`config.mk`:
```
export PLATFORM = ihp-sg13g2
export DESIGN_NAME = mem_port_arbiter
export DESIGN_NICKNAME = d
export VERILOG_FILES = /design/src/rtl/mem_port_arbiter.sv
export SDC_FILE = /design/constraint.sdc
export NUM_CORES = 1
export LEC_CHECK = 0
export ABC_AREA = 1
export BUFFER_PORTS_ARGS = -buffer_cell sg13g2_buf_2
export CAP_MARGIN = 20
export CELL_PAD_IN_SITES_DETAIL_PLACEMENT = 1
export CELL_PAD_IN_SITES_GLOBAL_PLACEMENT = 1
export CORE_ASPECT_RATIO = 1.75
export CORE_UTILIZATION = 35
export DETAILED_ROUTE_END_ITERATION = 8
export PLACE_DENSITY = 0.86
export SETUP_SLACK_MARGIN = 0.05
export SLEW_MARGIN = 30
export SYNTH_ARGS = -nofsm -noshare
export SYNTH_HDL_FRONTEND = slang
export SYNTH_SLANG_ARGS = --single-unit
```
`constraint.sdc`:
```
create_clock -name clk -period 1.84 [get_ports clk]
set_input_delay 0.276 -clock clk [delete_from_list [all_inputs] [get_ports clk]]
set_output_delay 0.276 -clock clk [all_outputs]
set_load 0.05 [all_outputs]
```
`src/rtl/mem_port_arbiter.sv`:
```
// Two-port memory arbiter: shares one single-ported memory between
// an instruction-fetch read port and a data read/write port.
module mem_port_arbiter #(
  parameter int ADDR_W = 5,
  parameter int DATA_W = 16
) (
  input  logic              clk,
  input  logic              reset,
  input  logic              if_req,
  input  logic [ADDR_W-1:0] if_addr,
  output logic              if_ack,
  output logic [DATA_W-1:0] if_data,
  input  logic              d_req,
  input  logic              d_we,
  input  logic [ADDR_W-1:0] d_addr,
  input  logic [DATA_W-1:0] d_wdata,
  output logic              d_ack,
  output logic [DATA_W-1:0] d_rdata,
  output logic [ADDR_W-1:0] mem_address,
  output logic              mem_rd,
  output logic              mem_wr,
  output logic [DATA_W-1:0] mem_in,
  input  logic [DATA_W-1:0] mem_out,
  output logic              busy
);

  typedef enum logic [1:0] {
    IDLE,
    ACCESS,
    ACK
  } state_t;

  localparam logic FETCH = 1'b0;
  localparam logic DATA  = 1'b1;

  state_t            state_q, state_d;
  logic              grant_q, grant_d;
  logic              last_q, last_d;
  logic [ADDR_W-1:0] addr_q, addr_d;
  logic              rd_q, rd_d;
  logic              wr_q, wr_d;
  logic [DATA_W-1:0] win_q, win_d;
  logic              if_ack_q, if_ack_d;
  logic              d_ack_q, d_ack_d;
  logic [DATA_W-1:0] if_data_q, if_data_d;
  logic [DATA_W-1:0] d_rdata_q, d_rdata_d;
  logic              busy_q, busy_d;

  logic if_v, d_v, pick_d;

  // In ACK the port being acknowledged may still hold its request.
  assign if_v   = if_req && !(state_q == ACK && grant_q == FETCH);
  assign d_v    = d_req  && !(state_q == ACK && grant_q == DATA);
  assign pick_d = d_v && (!if_v || last_q == FETCH);

  always_comb begin
    state_d   = state_q;
    grant_d   = grant_q;
    last_d    = last_q;
    addr_d    = addr_q;
    rd_d      = 1'b0;
    wr_d      = 1'b0;
    win_d     = win_q;
    if_ack_d  = 1'b0;
    d_ack_d   = 1'b0;
    if_data_d = if_data_q;
    d_rdata_d = d_rdata_q;
    busy_d    = busy_q;
    unique case (state_q)
      IDLE, ACK: begin
        if (if_v || d_v) begin
          state_d = ACCESS;
          busy_d  = 1'b1;
          grant_d = pick_d;
          last_d  = pick_d;
          addr_d  = pick_d ? d_addr : if_addr;
          if (pick_d && d_we) begin
            wr_d  = 1'b1;
            win_d = d_wdata;
          end else begin
            rd_d = 1'b1;
          end
        end else begin
          state_d = IDLE;
          busy_d  = 1'b0;
        end
      end
      ACCESS: begin
        state_d = ACK;
        busy_d  = 1'b1;
        if (rd_q) begin
          if (grant_q == DATA) d_rdata_d = mem_out;
          else                 if_data_d = mem_out;
        end
        d_ack_d  = (grant_q == DATA);
        if_ack_d = (grant_q == FETCH);
      end
      default: begin
        state_d = IDLE;
        busy_d  = 1'b0;
      end
    endcase
  end

  always_ff @(posedge clk or posedge reset) begin
    if (reset) begin
      state_q   <= IDLE;
      grant_q   <= FETCH;
      last_q    <= FETCH;
      addr_q    <= '0;
      rd_q      <= 1'b0;
      wr_q      <= 1'b0;
      win_q     <= '0;
      if_ack_q  <= 1'b0;
      d_ack_q   <= 1'b0;
      if_data_q <= '0;
      d_rdata_q <= '0;
      busy_q    <= 1'b0;
    end else begin
      state_q   <= state_d;
      grant_q   <= grant_d;
      last_q    <= last_d;
      addr_q    <= addr_d;
      rd_q      <= rd_d;
      wr_q      <= wr_d;
      win_q     <= win_d;
      if_ack_q  <= if_ack_d;
      d_ack_q   <= d_ack_d;
      if_data_q <= if_data_d;
      d_rdata_q <= d_rdata_d;
      busy_q    <= busy_d;
    end
  end

  assign mem_address = addr_q;
  assign mem_rd      = rd_q;
  assign mem_wr      = wr_q;
  assign mem_in      = win_q;
  assign if_ack      = if_ack_q;
  assign d_ack       = d_ack_q;
  assign if_data     = if_data_q;
  assign d_rdata     = d_rdata_q;
  assign busy        = busy_q;

endmodule

```
**Word-level counts from Yosys, hierarchy flattened**

Cells that the tools add are included.

- Bits in registers: 61
- Latch bits: 0
- Bits in writable memories: 0
- Bits in read-only memories: 0
- Input bits: 47
- Output and inout port bits: 58
- Memories kept: 0

- Add/subtract/negate cells: 0
- Multipliers: 0
- Divide/modulo/power cells: 0
- Magnitude comparators: 0
- Equal/unequal tests: 2
- Shifts and indexed selects: 0
- Multiplexer cells: 13
- Bitwise operators: 1
- Reduce and logical (&&, ||, !) cells: 17

Operators with widths:

| cell | number |
|---|---|
| 2-to-1 mux 1 bit | 10 |
| AND reduction 3 bit | 3 |
| logical AND 1 bit | 6 |
| 2-to-1 mux 5 bit | 1 |
| case mux 2 bit (2 select lines) | 1 |
| logical NOT 1 bit | 3 |
| equality test 2 x 1 -> 1 bit (second input constant) | 1 |
| equality test 2 bit (second input constant) | 1 |
| logical NOT 2 bit | 1 |
| logical OR 1 bit | 2 |
| case mux 1 bit (2 select lines) | 1 |
| AND reduction 2 bit | 1 |
| OR reduction 2 bit | 1 |
| NOT 1 bit | 1 |

**Depth between registers and ports, before layout**

Gate-level depths: netlist of run 1.

- Word-level depth: 11
- Mapped depth: 9
- Gate-level depth less buffers: 7

**Least setup slack after synthesis of run 1**

No wires, ideal clock.

- Path kind: input to register
- Start point: input port if_req
- End point: register win_q[0], in the netlist mem_in[0]
- Library setup time: 0.119 ns
- Data arrival time: 1.024 ns
- Required time: 1.721 ns
- Slack: 0.696 ns
- Cell stages on the path: 8
- Path buffers: 2
- Cell sequence: nand2_1 nand3_1 nor2b_2 buf_8 nand2_2 buf_8 nand2_2 nand2_2

- Cells in the longest elaborated chain, start to end: 6
- Elaborated cells on any way between the ends: 7
- Classes of those cells: reduce/logical (7)

RTL lines:

| what | line | source |
|---|---|---|
| start, declared | 9 | `input logic if_req,` |
| logical AND 1 bit * | 52 | `assign if_v = if_req && !(state_q == ACK && grant_q == FETCH);` |
| logical NOT 1 bit | 54 | `assign pick_d = d_v && (!if_v \|\| last_q == FETCH);` |
| logical OR 1 bit | 54 |  |
| logical AND 1 bit | 54 |  |
| logical AND 1 bit | 77 | `if (pick_d && d_we) begin` |
| AND reduction 3 bit (no source line) * | - |  |
| end signal, assigned | 126 | `win_q <= win_d;` |
| end, declared | 42 | `logic [DATA_W-1:0] win_q, win_d;` |

Mark *: on every way between the ends. The rest lies on a longest branch, timed or not.
A chain may end at the register's enable or synchronous reset.

**Worst setup path in the final report of run 1**

- Start point: register state_q[1]
- End point: register win_q[12], in the netlist mem_in[12]

- Cells in the longest elaborated chain, start to end: 9
- Elaborated cells on any way between the ends: 15
- Classes of those cells: eq/ne (1); reduce/logical (14)

RTL lines:

| what | line | source |
|---|---|---|
| start, declared | 36 | `state_t state_q, state_d;` |
| start signal, assigned | 120 | `state_q <= state_d;` |
| equality test 2 bit | 52, 53, 69 |  |
| logical AND 1 bit | 52 |  |
| logical NOT 1 bit | 52 |  |
| logical AND 1 bit | 52 |  |
| logical NOT 1 bit | 54 |  |
| logical OR 1 bit | 54 |  |
| logical AND 1 bit | 54 |  |
| logical AND 1 bit | 77 |  |
| AND reduction 3 bit (no source line) * | - |  |

Marked as above.

==> out/metrics.csv, run 1 <==
stage,metric,value,unit
grt,grt_max_degree,17,
grt,groute.layer.metal2.usage,0.186,
final_layout,finalCoreUtilization,0.504,
placed_design,dp_hpwl,8610,µm
timing,grt_setup_unrepaired,false,
timing,report.final.hold_viol_count,0,
worst_hold_path,hold-path-cell-count,3,
detailed_routing,wl_metal2,6580,µm
clocking,cts_buffers,17,
final_layout,final_layout_size_suffix_gt1_frac,0.365,
floorplanning,starting_density_of_the_core,0.363,
timing,tns,0,ns
setup_path,critical_path.max_stage_delay,0.25,ns
pwr,peakVddDrop,8.43,mV
final_layout,finish.cell_count_without_fillers,394,
setup_path,reg2reg_from,state_q[1],
setup_path,r2r_slack,0.51,ns
setup_path,nature_of_the_critical_path_endpoint,flip-flop,
yosys,synth_area,4590,µm²
floorplanning,die_height,187,µm
setup_path,timing.critical_path.cells,nand3_1 -> nand3_1 -> nor2b_2 -> nand2_2 -> buf_1 -> nand2_2 -> nand2_2,
clocking,htreeDepth,4,
detailed_routing,vias_per_cell,5.35,
setup_path,path_class,reg2reg,
clocking,worst_skew_pair_later_pin_latency,0.29,ns
clocking,holdBufCountCts,0,
clocking,clock-sinks,61,
setup_path,crit_path_top_delay_cell,sg13g2_nand3_1,
clocking,max-clock-path-buffers,2,
yosys,avgSynthCellArea,18.1,µm²
detailed_routing,post_route_antenna_net_violation_count,0,
worst_hold_path,holdCritStartpoint,d_wdata[5],
setup_path,setup.worst_path.start_class,flip-flop,
clocking,postCtsSetupRepairBufs,0,
worst_hold_path,hold_class,in2reg,
floorplanning,floorplan.rows,39,
detailed_routing,routed_wirelength,10800,µm
pwr,seq_power_share,0.426,
yosys,synth_largest_area_cell,sg13g2_dfrbpq_1,
yosys,synth_top_area_frac,0.651,
final_layout,final_nets,440,
detailed_routing,metal4_length,51,µm
setup_path,cp_most_frequent_cell,sg13g2_nand2_2,
detailed_routing,drtPass1Iterations,4,
pwr,power_per_cell_area,1060,nW/µm²
grt,grt_pass1_wl,16500,µm
run,max_cap_viol_count,0,
floorplanning,die_width,122,µm
timing,timing.final.max_slew_violations,0,
grt,gr-usage-metal3,0.0964,
timing,setup_viol_count_final,0,
grt,globalRouteOverflowTotal,0,
timing,final_min_period_over_clock_period,0.723,
detailed_routing,route.vias.total,2109,
run_status,outcome,"finished, violations left",
clocking,postCtsResizedCells,0,
detailed_routing,route.detailed.drc,0,
detailed_routing,drt_first_iter_violations,97,
detailed_routing,detailroute.wirelength.metal3,4170,µm
yosys,synth.yosys.seq_area_share,0.651,
setup_path,r2r_depth,7,
grt,via_count_of_the_first_global_routing_pass,2381,
timing,setup_ws,0.510,ns
final_layout,antenna_cells,0,
setup_path,r2r_end,mem_in[12],
timing,drv_fanout,1,
floorplanning,total_die_area,22700,µm²
clocking,tritoncts,built,
pwr,p_switching,2.24,mW
yosys,synthesis.nets,301,
setup_path,critPathRequiredTime,2.01,ns
pwr,standby_leakage_power,405,nW
placed_design,port_buffers,104,
setup_path,critical_path_peak_fanout,8,
yosys,ys_ff_latch,61,
clocking,root_buffer,sg13g2_buf_8,
yosys,synth_area_leaders,"sg13g2_dfrbpq_1 65%, sg13g2_nand2_1 12%, sg13g2_o21ai_1 6.5%",
pwr,cell_internal_pwr,4.54,mW
placed_design,place_congestion,0.555,
timing,maxClockFrequency,752,MHz
worst_hold_path,min_delay_worst_endpoint,mem_in[5],
run_status,violations,max-fanout violations,
timing,worst-slew-pin-transition,0.285,ns
placed_design,post_dp_cell_area,5620,µm²
yosys,yosysWarningCount,1,
grt,grt_util_metal4,0.000812,
yosys,postSynthCellCount,254,
floorplanning,floorplan.io_pins,105,
timing,timing.final.crit_period,1.33,ns
placed_design,dpl.cell_count,374,
placed_design,detailedPlace.worstSlack,0.449,ns
pwr,pwr-share-clk,0.262,
grt,busiest_layer,Metal2,
setup_path,crit_arrival,1.50,ns
floorplanning,num_tap_cells,0,
clocking,clock_pin_slew_on_the_worst_setup_and_hold_paths,0.03,ns
timing,timing.clock.skew,0.00646,ns
pwr,switching_share,0.330,
detailed_routing,dr_wl_cell,27.4,µm
pwr,power.combinational.fraction,0.312,
grt,number_of_antenna_violations_at_the_first_check_in_global_routing,0,
yosys,number_of_distinct_library_cells_after_synthesis,17,
final_layout,design_area,6380,µm²
grt,gr-usage-all-layers,0.0685,
final_layout,area_growth_syn_to_layout,39.0,%
timing,timing.slew.headroom,0.886,
floorplanning,core,12700,µm²
synthesized netlist by cell type:
cell type / n
sg13g2_nor2b_1: 1
sg13g2_o21ai_1: 33
sg13g2_nand3_1: 19
sg13g2_inv_1: 20
sg13g2_dfrbpq_1: 61
sg13g2_nand4_1: 5
sg13g2_buf_2: 1
sg13g2_inv_4: 1
sg13g2_buf_1: 8
sg13g2_buf_8: 2
sg13g2_nand2_2: 19
sg13g2_a21oi_2: 1
sg13g2_nand2b_1: 1
sg13g2_nand2_1: 77
sg13g2_nor3_1: 2
sg13g2_nor2_1: 2
sg13g2_nor2b_2: 1
layer usage:
layer   part of all wire  vias up
Metal4            0.0047        0
Metal1                 -     1151
Metal3              0.39        9
Metal5                 0        -
Metal2              0.61      949
registers in the layout (all words and copies together) (netlist names):
signal,flops
mem_wr,1
state_q,2
busy,1
mem_in,16
mem_address,5
mem_rd,1
d_ack,1
d_rdata,16
if_data,16
if_ack,1
last_q,1
worst max path at each step:
stage / start / end / slack, ns
floorplan: reset / busy / 0.29
global placement: if_req / mem_in[13] / 0.54
detailed placement: if_req / mem_in[14] / 0.45
CTS: state_q[0] / mem_in[12] / 0.52
global route: state_q[0] / mem_in[14] / 0.40
finish: state_q[1] / mem_in[12] / 0.51
metrics by stage:
stage	hold slack, ns	total power, mW
after floorplan	0.272	4.33
after global placement	0.276	4.99
after detailed placement	0.280	5.05
after CTS	0.153	6.87
after global routing	0.152	7.09
final	0.163	6.78
layout by cell type (no fill, tap or decap):
| cell type | count |
|---|---|
| sg13g2_a21oi_2 | 1 |
| sg13g2_buf_1 | 26 |
| sg13g2_buf_16 | 16 |
| sg13g2_buf_2 | 105 |
| sg13g2_buf_8 | 1 |
| sg13g2_dfrbpq_1 | 61 |
| sg13g2_inv_1 | 23 |
| sg13g2_inv_4 | 1 |
| sg13g2_nand2_1 | 77 |
| sg13g2_nand2_2 | 19 |
| sg13g2_nand2b_1 | 1 |
| sg13g2_nand3_1 | 19 |
| sg13g2_nand4_1 | 5 |
| sg13g2_nor2_1 | 2 |
| sg13g2_nor2b_1 | 1 |
| sg13g2_nor2b_2 | 1 |
| sg13g2_nor3_1 | 2 |
| sg13g2_o21ai_1 | 33 |
area by class of cell:
| class | instances | area [µm²] |
|---|---|---|
| Fill cell | 858 | 6280 |
| Sequential cell | 61 | 2990 |
| Multi-Input combinational cell | 161 | 1370 |
| Timing Repair Buffer | 131 | 1140 |
| Clock buffer | 17 | 749 |
| Inverter | 21 | 120 |
| Clock inverter | 3 | 16.3 |
critical path, delay by kind of cell, from the launching register on:
kind | cells | cell delay [ns]
buffers and inverters | 1 | 0.23
DFF | 1 | 0.23
and+or+nand+nor | 6 | 0.76
logic make-up after synthesis:
logic type | after synthesis | share of synthesized area
and+or+nand+nor | 127 | 0.230
DFF | 61 | 0.651
AOI/OAI and AO/OA | 34 | 0.0684
buffers and inverters | 32 | 0.0510
power groups by stage:
| stage | Clock (mW) | Combinational [mW] | Sequential [mW] |
|---|---|---|---|
| 6_report | 1.78 | 2.12 | 2.89 |
| 5_1_grt | 1.87 | 2.27 | 2.94 |
| 4_1_cts | 1.81 | 2.15 | 2.90 |
| 3_5_place_dp | 0 | 2.15 | 2.90 |
| 3_3_place_gp | 0 | 2.10 | 2.89 |
| 2_1_floorplan | 0 | 0.480 | 3.85 |
(Power assumes the default switching activity.)
==> inputs of run 2 (changes only) <==
PLACE_DENSITY = 0.89   (was 0.86)
clock period = 1.2 ns   (was 1.84 ns; I/O delays follow)
==> out/metrics.csv, run 2 (synthesis results as in run 1) <==
stage,metric,value,unit
run_status,outcome,"finished, violations left",
run_status,violations,max-fanout violations,
detailed_routing,post_route_antenna_net_violation_count,0,
clocking,cts_buffers,17,
grt,globalRouteOverflowTotal,0,
floorplanning,starting_density_of_the_core,0.363,
timing,maxClockFrequency,949,MHz
pwr,standby_leakage_power,398,nW
floorplanning,floorplan.io_pins,105,
floorplanning,die_height,187,µm
setup_path,critical_path_peak_fanout,8,
detailed_routing,drt_first_iter_violations,90,
clocking,root_buffer,sg13g2_buf_8,
setup_path,critPathRequiredTime,1.36,ns
floorplanning,total_die_area,22700,µm²
floorplanning,die_width,122,µm
setup_path,timing.critical_path.cells,inv_4 -> buf_1 -> nor3_2 -> nand2_1 -> buf_4 -> buf_2 -> o21ai_1,
timing,report.final.hold_viol_count,0,
detailed_routing,detailroute.wirelength.metal3,4160,µm
placed_design,dp_hpwl,8920,µm
floorplanning,num_tap_cells,0,
setup_path,crit_path_top_delay_cell,sg13g2_dfrbpq_1,
setup_path,nature_of_the_critical_path_endpoint,flip-flop,
final_layout,filler_cell_count,856,
clocking,tritoncts,built,
setup_path,cp.buffers_inverters,4,
placed_design,place_congestion,0.554,
setup_path,crit_arrival,1.21,ns
detailed_routing,metal4_length,48,µm
clocking,worst_skew_pair_later_pin_latency,0.29,ns
detailed_routing,route.detailed.drc,0,
timing,timing.clock.skew,0.00281,ns
final_layout,final_nets,446,
timing,worst-slew-pin-transition,0.221,ns
floorplanning,floorplan.rows,39,
detailed_routing,route.vias.total,2163,
detailed_routing,drtPass1Iterations,4,
final_layout,final_layout_size_suffix_gt1_frac,0.415,
grt,grt_pass1_wl,16800,µm
final_layout,most-common-layout-cells,"117 x sg13g2_buf_2, 77 x sg13g2_nand2_1, 60 x sg13g2_dfrbpq_1, 33 x sg13g2_o21ai_1, 21 x sg13g2_inv_1",
timing,setup_viol_count_final,0,
run,max_cap_viol_count,0,
timing,timing.slew.headroom,0.912,
timing,timing.final.crit_period,1.05,ns
timing,timing.final.max_slew_violations,0,
final_layout,layout_commonest_cell,sg13g2_buf_2,
clocking,max-clock-path-buffers,2,
timing,drv_fanout,1,
detailed_routing,routed_wirelength,11000,µm
floorplanning,core,12700,µm²
timing,tns,0,ns
placed_design,port_buffers,104,
placed_design,detailedPlace.worstSlack,0.0845,ns
timing,grt_setup_unrepaired,true,
timing,setup_ws,0.146,ns
final_layout,area_growth_syn_to_layout,41.9,%
grt,gr-usage-all-layers,0.0700,
grt,via_count_of_the_first_global_routing_pass,2383,
grt,number_of_antenna_violations_at_the_first_check_in_global_routing,0,
clocking,htreeDepth,4,
final_layout,seq_area,2990,µm²
grt,grt_max_degree,17,
final_layout,multi_input_gate_area_in_the_final_layout,1380,µm²
final_layout,antenna_cells,0,
detailed_routing,vias_per_cell,5.41,
clocking,holdBufCountCts,0,
setup_path,path_class,reg2reg,
clocking,clock-sinks,61,
setup_path,setup.worst_path.start_class,flip-flop,
timing,final_min_period_over_clock_period,0.878,
pwr,power_per_cell_area,1610,nW/µm²
setup_path,critical_path.max_stage_delay,0.22,ns
detailed_routing,dr_wl_cell,27.5,µm
pwr,peakVddDrop,22.4,mV
worst_hold_path,hold_class,in2reg,
setup_path,family_with_the_most_delay_on_the_worst_path,buffers and inverters,
detailed_routing,wl_metal2,6770,µm
clocking,clock_pin_slew_on_the_worst_setup_and_hold_paths,0.03,ns
==> run 2: path summary, 6_finish.rpt <==
kind,startpoint,to,slack [ns],cells after the start
min reg2reg,mem_in[7],mem_in[7],0.28,2
max reg2reg,state_q[0],d_rdata[6],0.15,7
min,d_wdata[7],mem_in[7],0.07,3
min in group asynchronous,reset,d_rdata[0],0.18,2
max in group asynchronous,reset,d_rdata[14],0.73,3
max,state_q[0],d_rdata[6],0.15,7
==> run 2: per-stage QoR <==
stage | cell area, µm² | cells | power [mW] | hold WS, ns | utilization
final | 6520 | 400 | 10.5 | 0.0690 | 0.514
after global routing | 6520 | 400 | 10.9 | 0.0578 | 0.514
after CTS | 6480 | 400 | 10.6 | 0.0559 | 0.512
after detailed placement | 5720 | 380 | 7.78 | 0.280 | 0.451
after global placement | 5720 | 380 | 7.68 | 0.277 | 0.451
after floorplan | 4590 | 254 | 6.63 | 0.272 | -
==> run 2: report_power, final <==
| part | switching (mW) | internal, mW |
|---|---|---|
| logic | 2.39 | 0.926 |
| registers | 0.341 | 4.09 |
| clock network | 0.727 | 2.00 |
| total | 3.46 | 7.01 |
==> run 2: what timing repair did <==
item                                    4_1_cts  5_1_grt
setup buffers                                 0        0
gates resized for setup                       0       13
endpoints found under the setup margin        0       44
==> run 2: cell type report <==
cell class	instances	area share
timing repair buffer	137	0.192
inverter	21	0.0189
clock inverter	3	0.00251
clock buffer	17	0.115
multi-input combinational	161	0.212
sequential	61	0.459
==> run 2: per-layer routing <==
metal / vias up / share of wire / GRT usage
Metal1: 1158 / - / -
Metal2: 988 / 0.62 / 0.192
Metal3: 15 / 0.38 / 0.0972
Metal4: 2 / 0.0044 / 0
Metal5: - / 0.00046 / 0
==> run 2: worst min-delay path: stages <==
cell,delay [ns]
sg13g2_buf_2,0.06
sg13g2_nand3_1,0.04
sg13g2_nand2_1,0.04
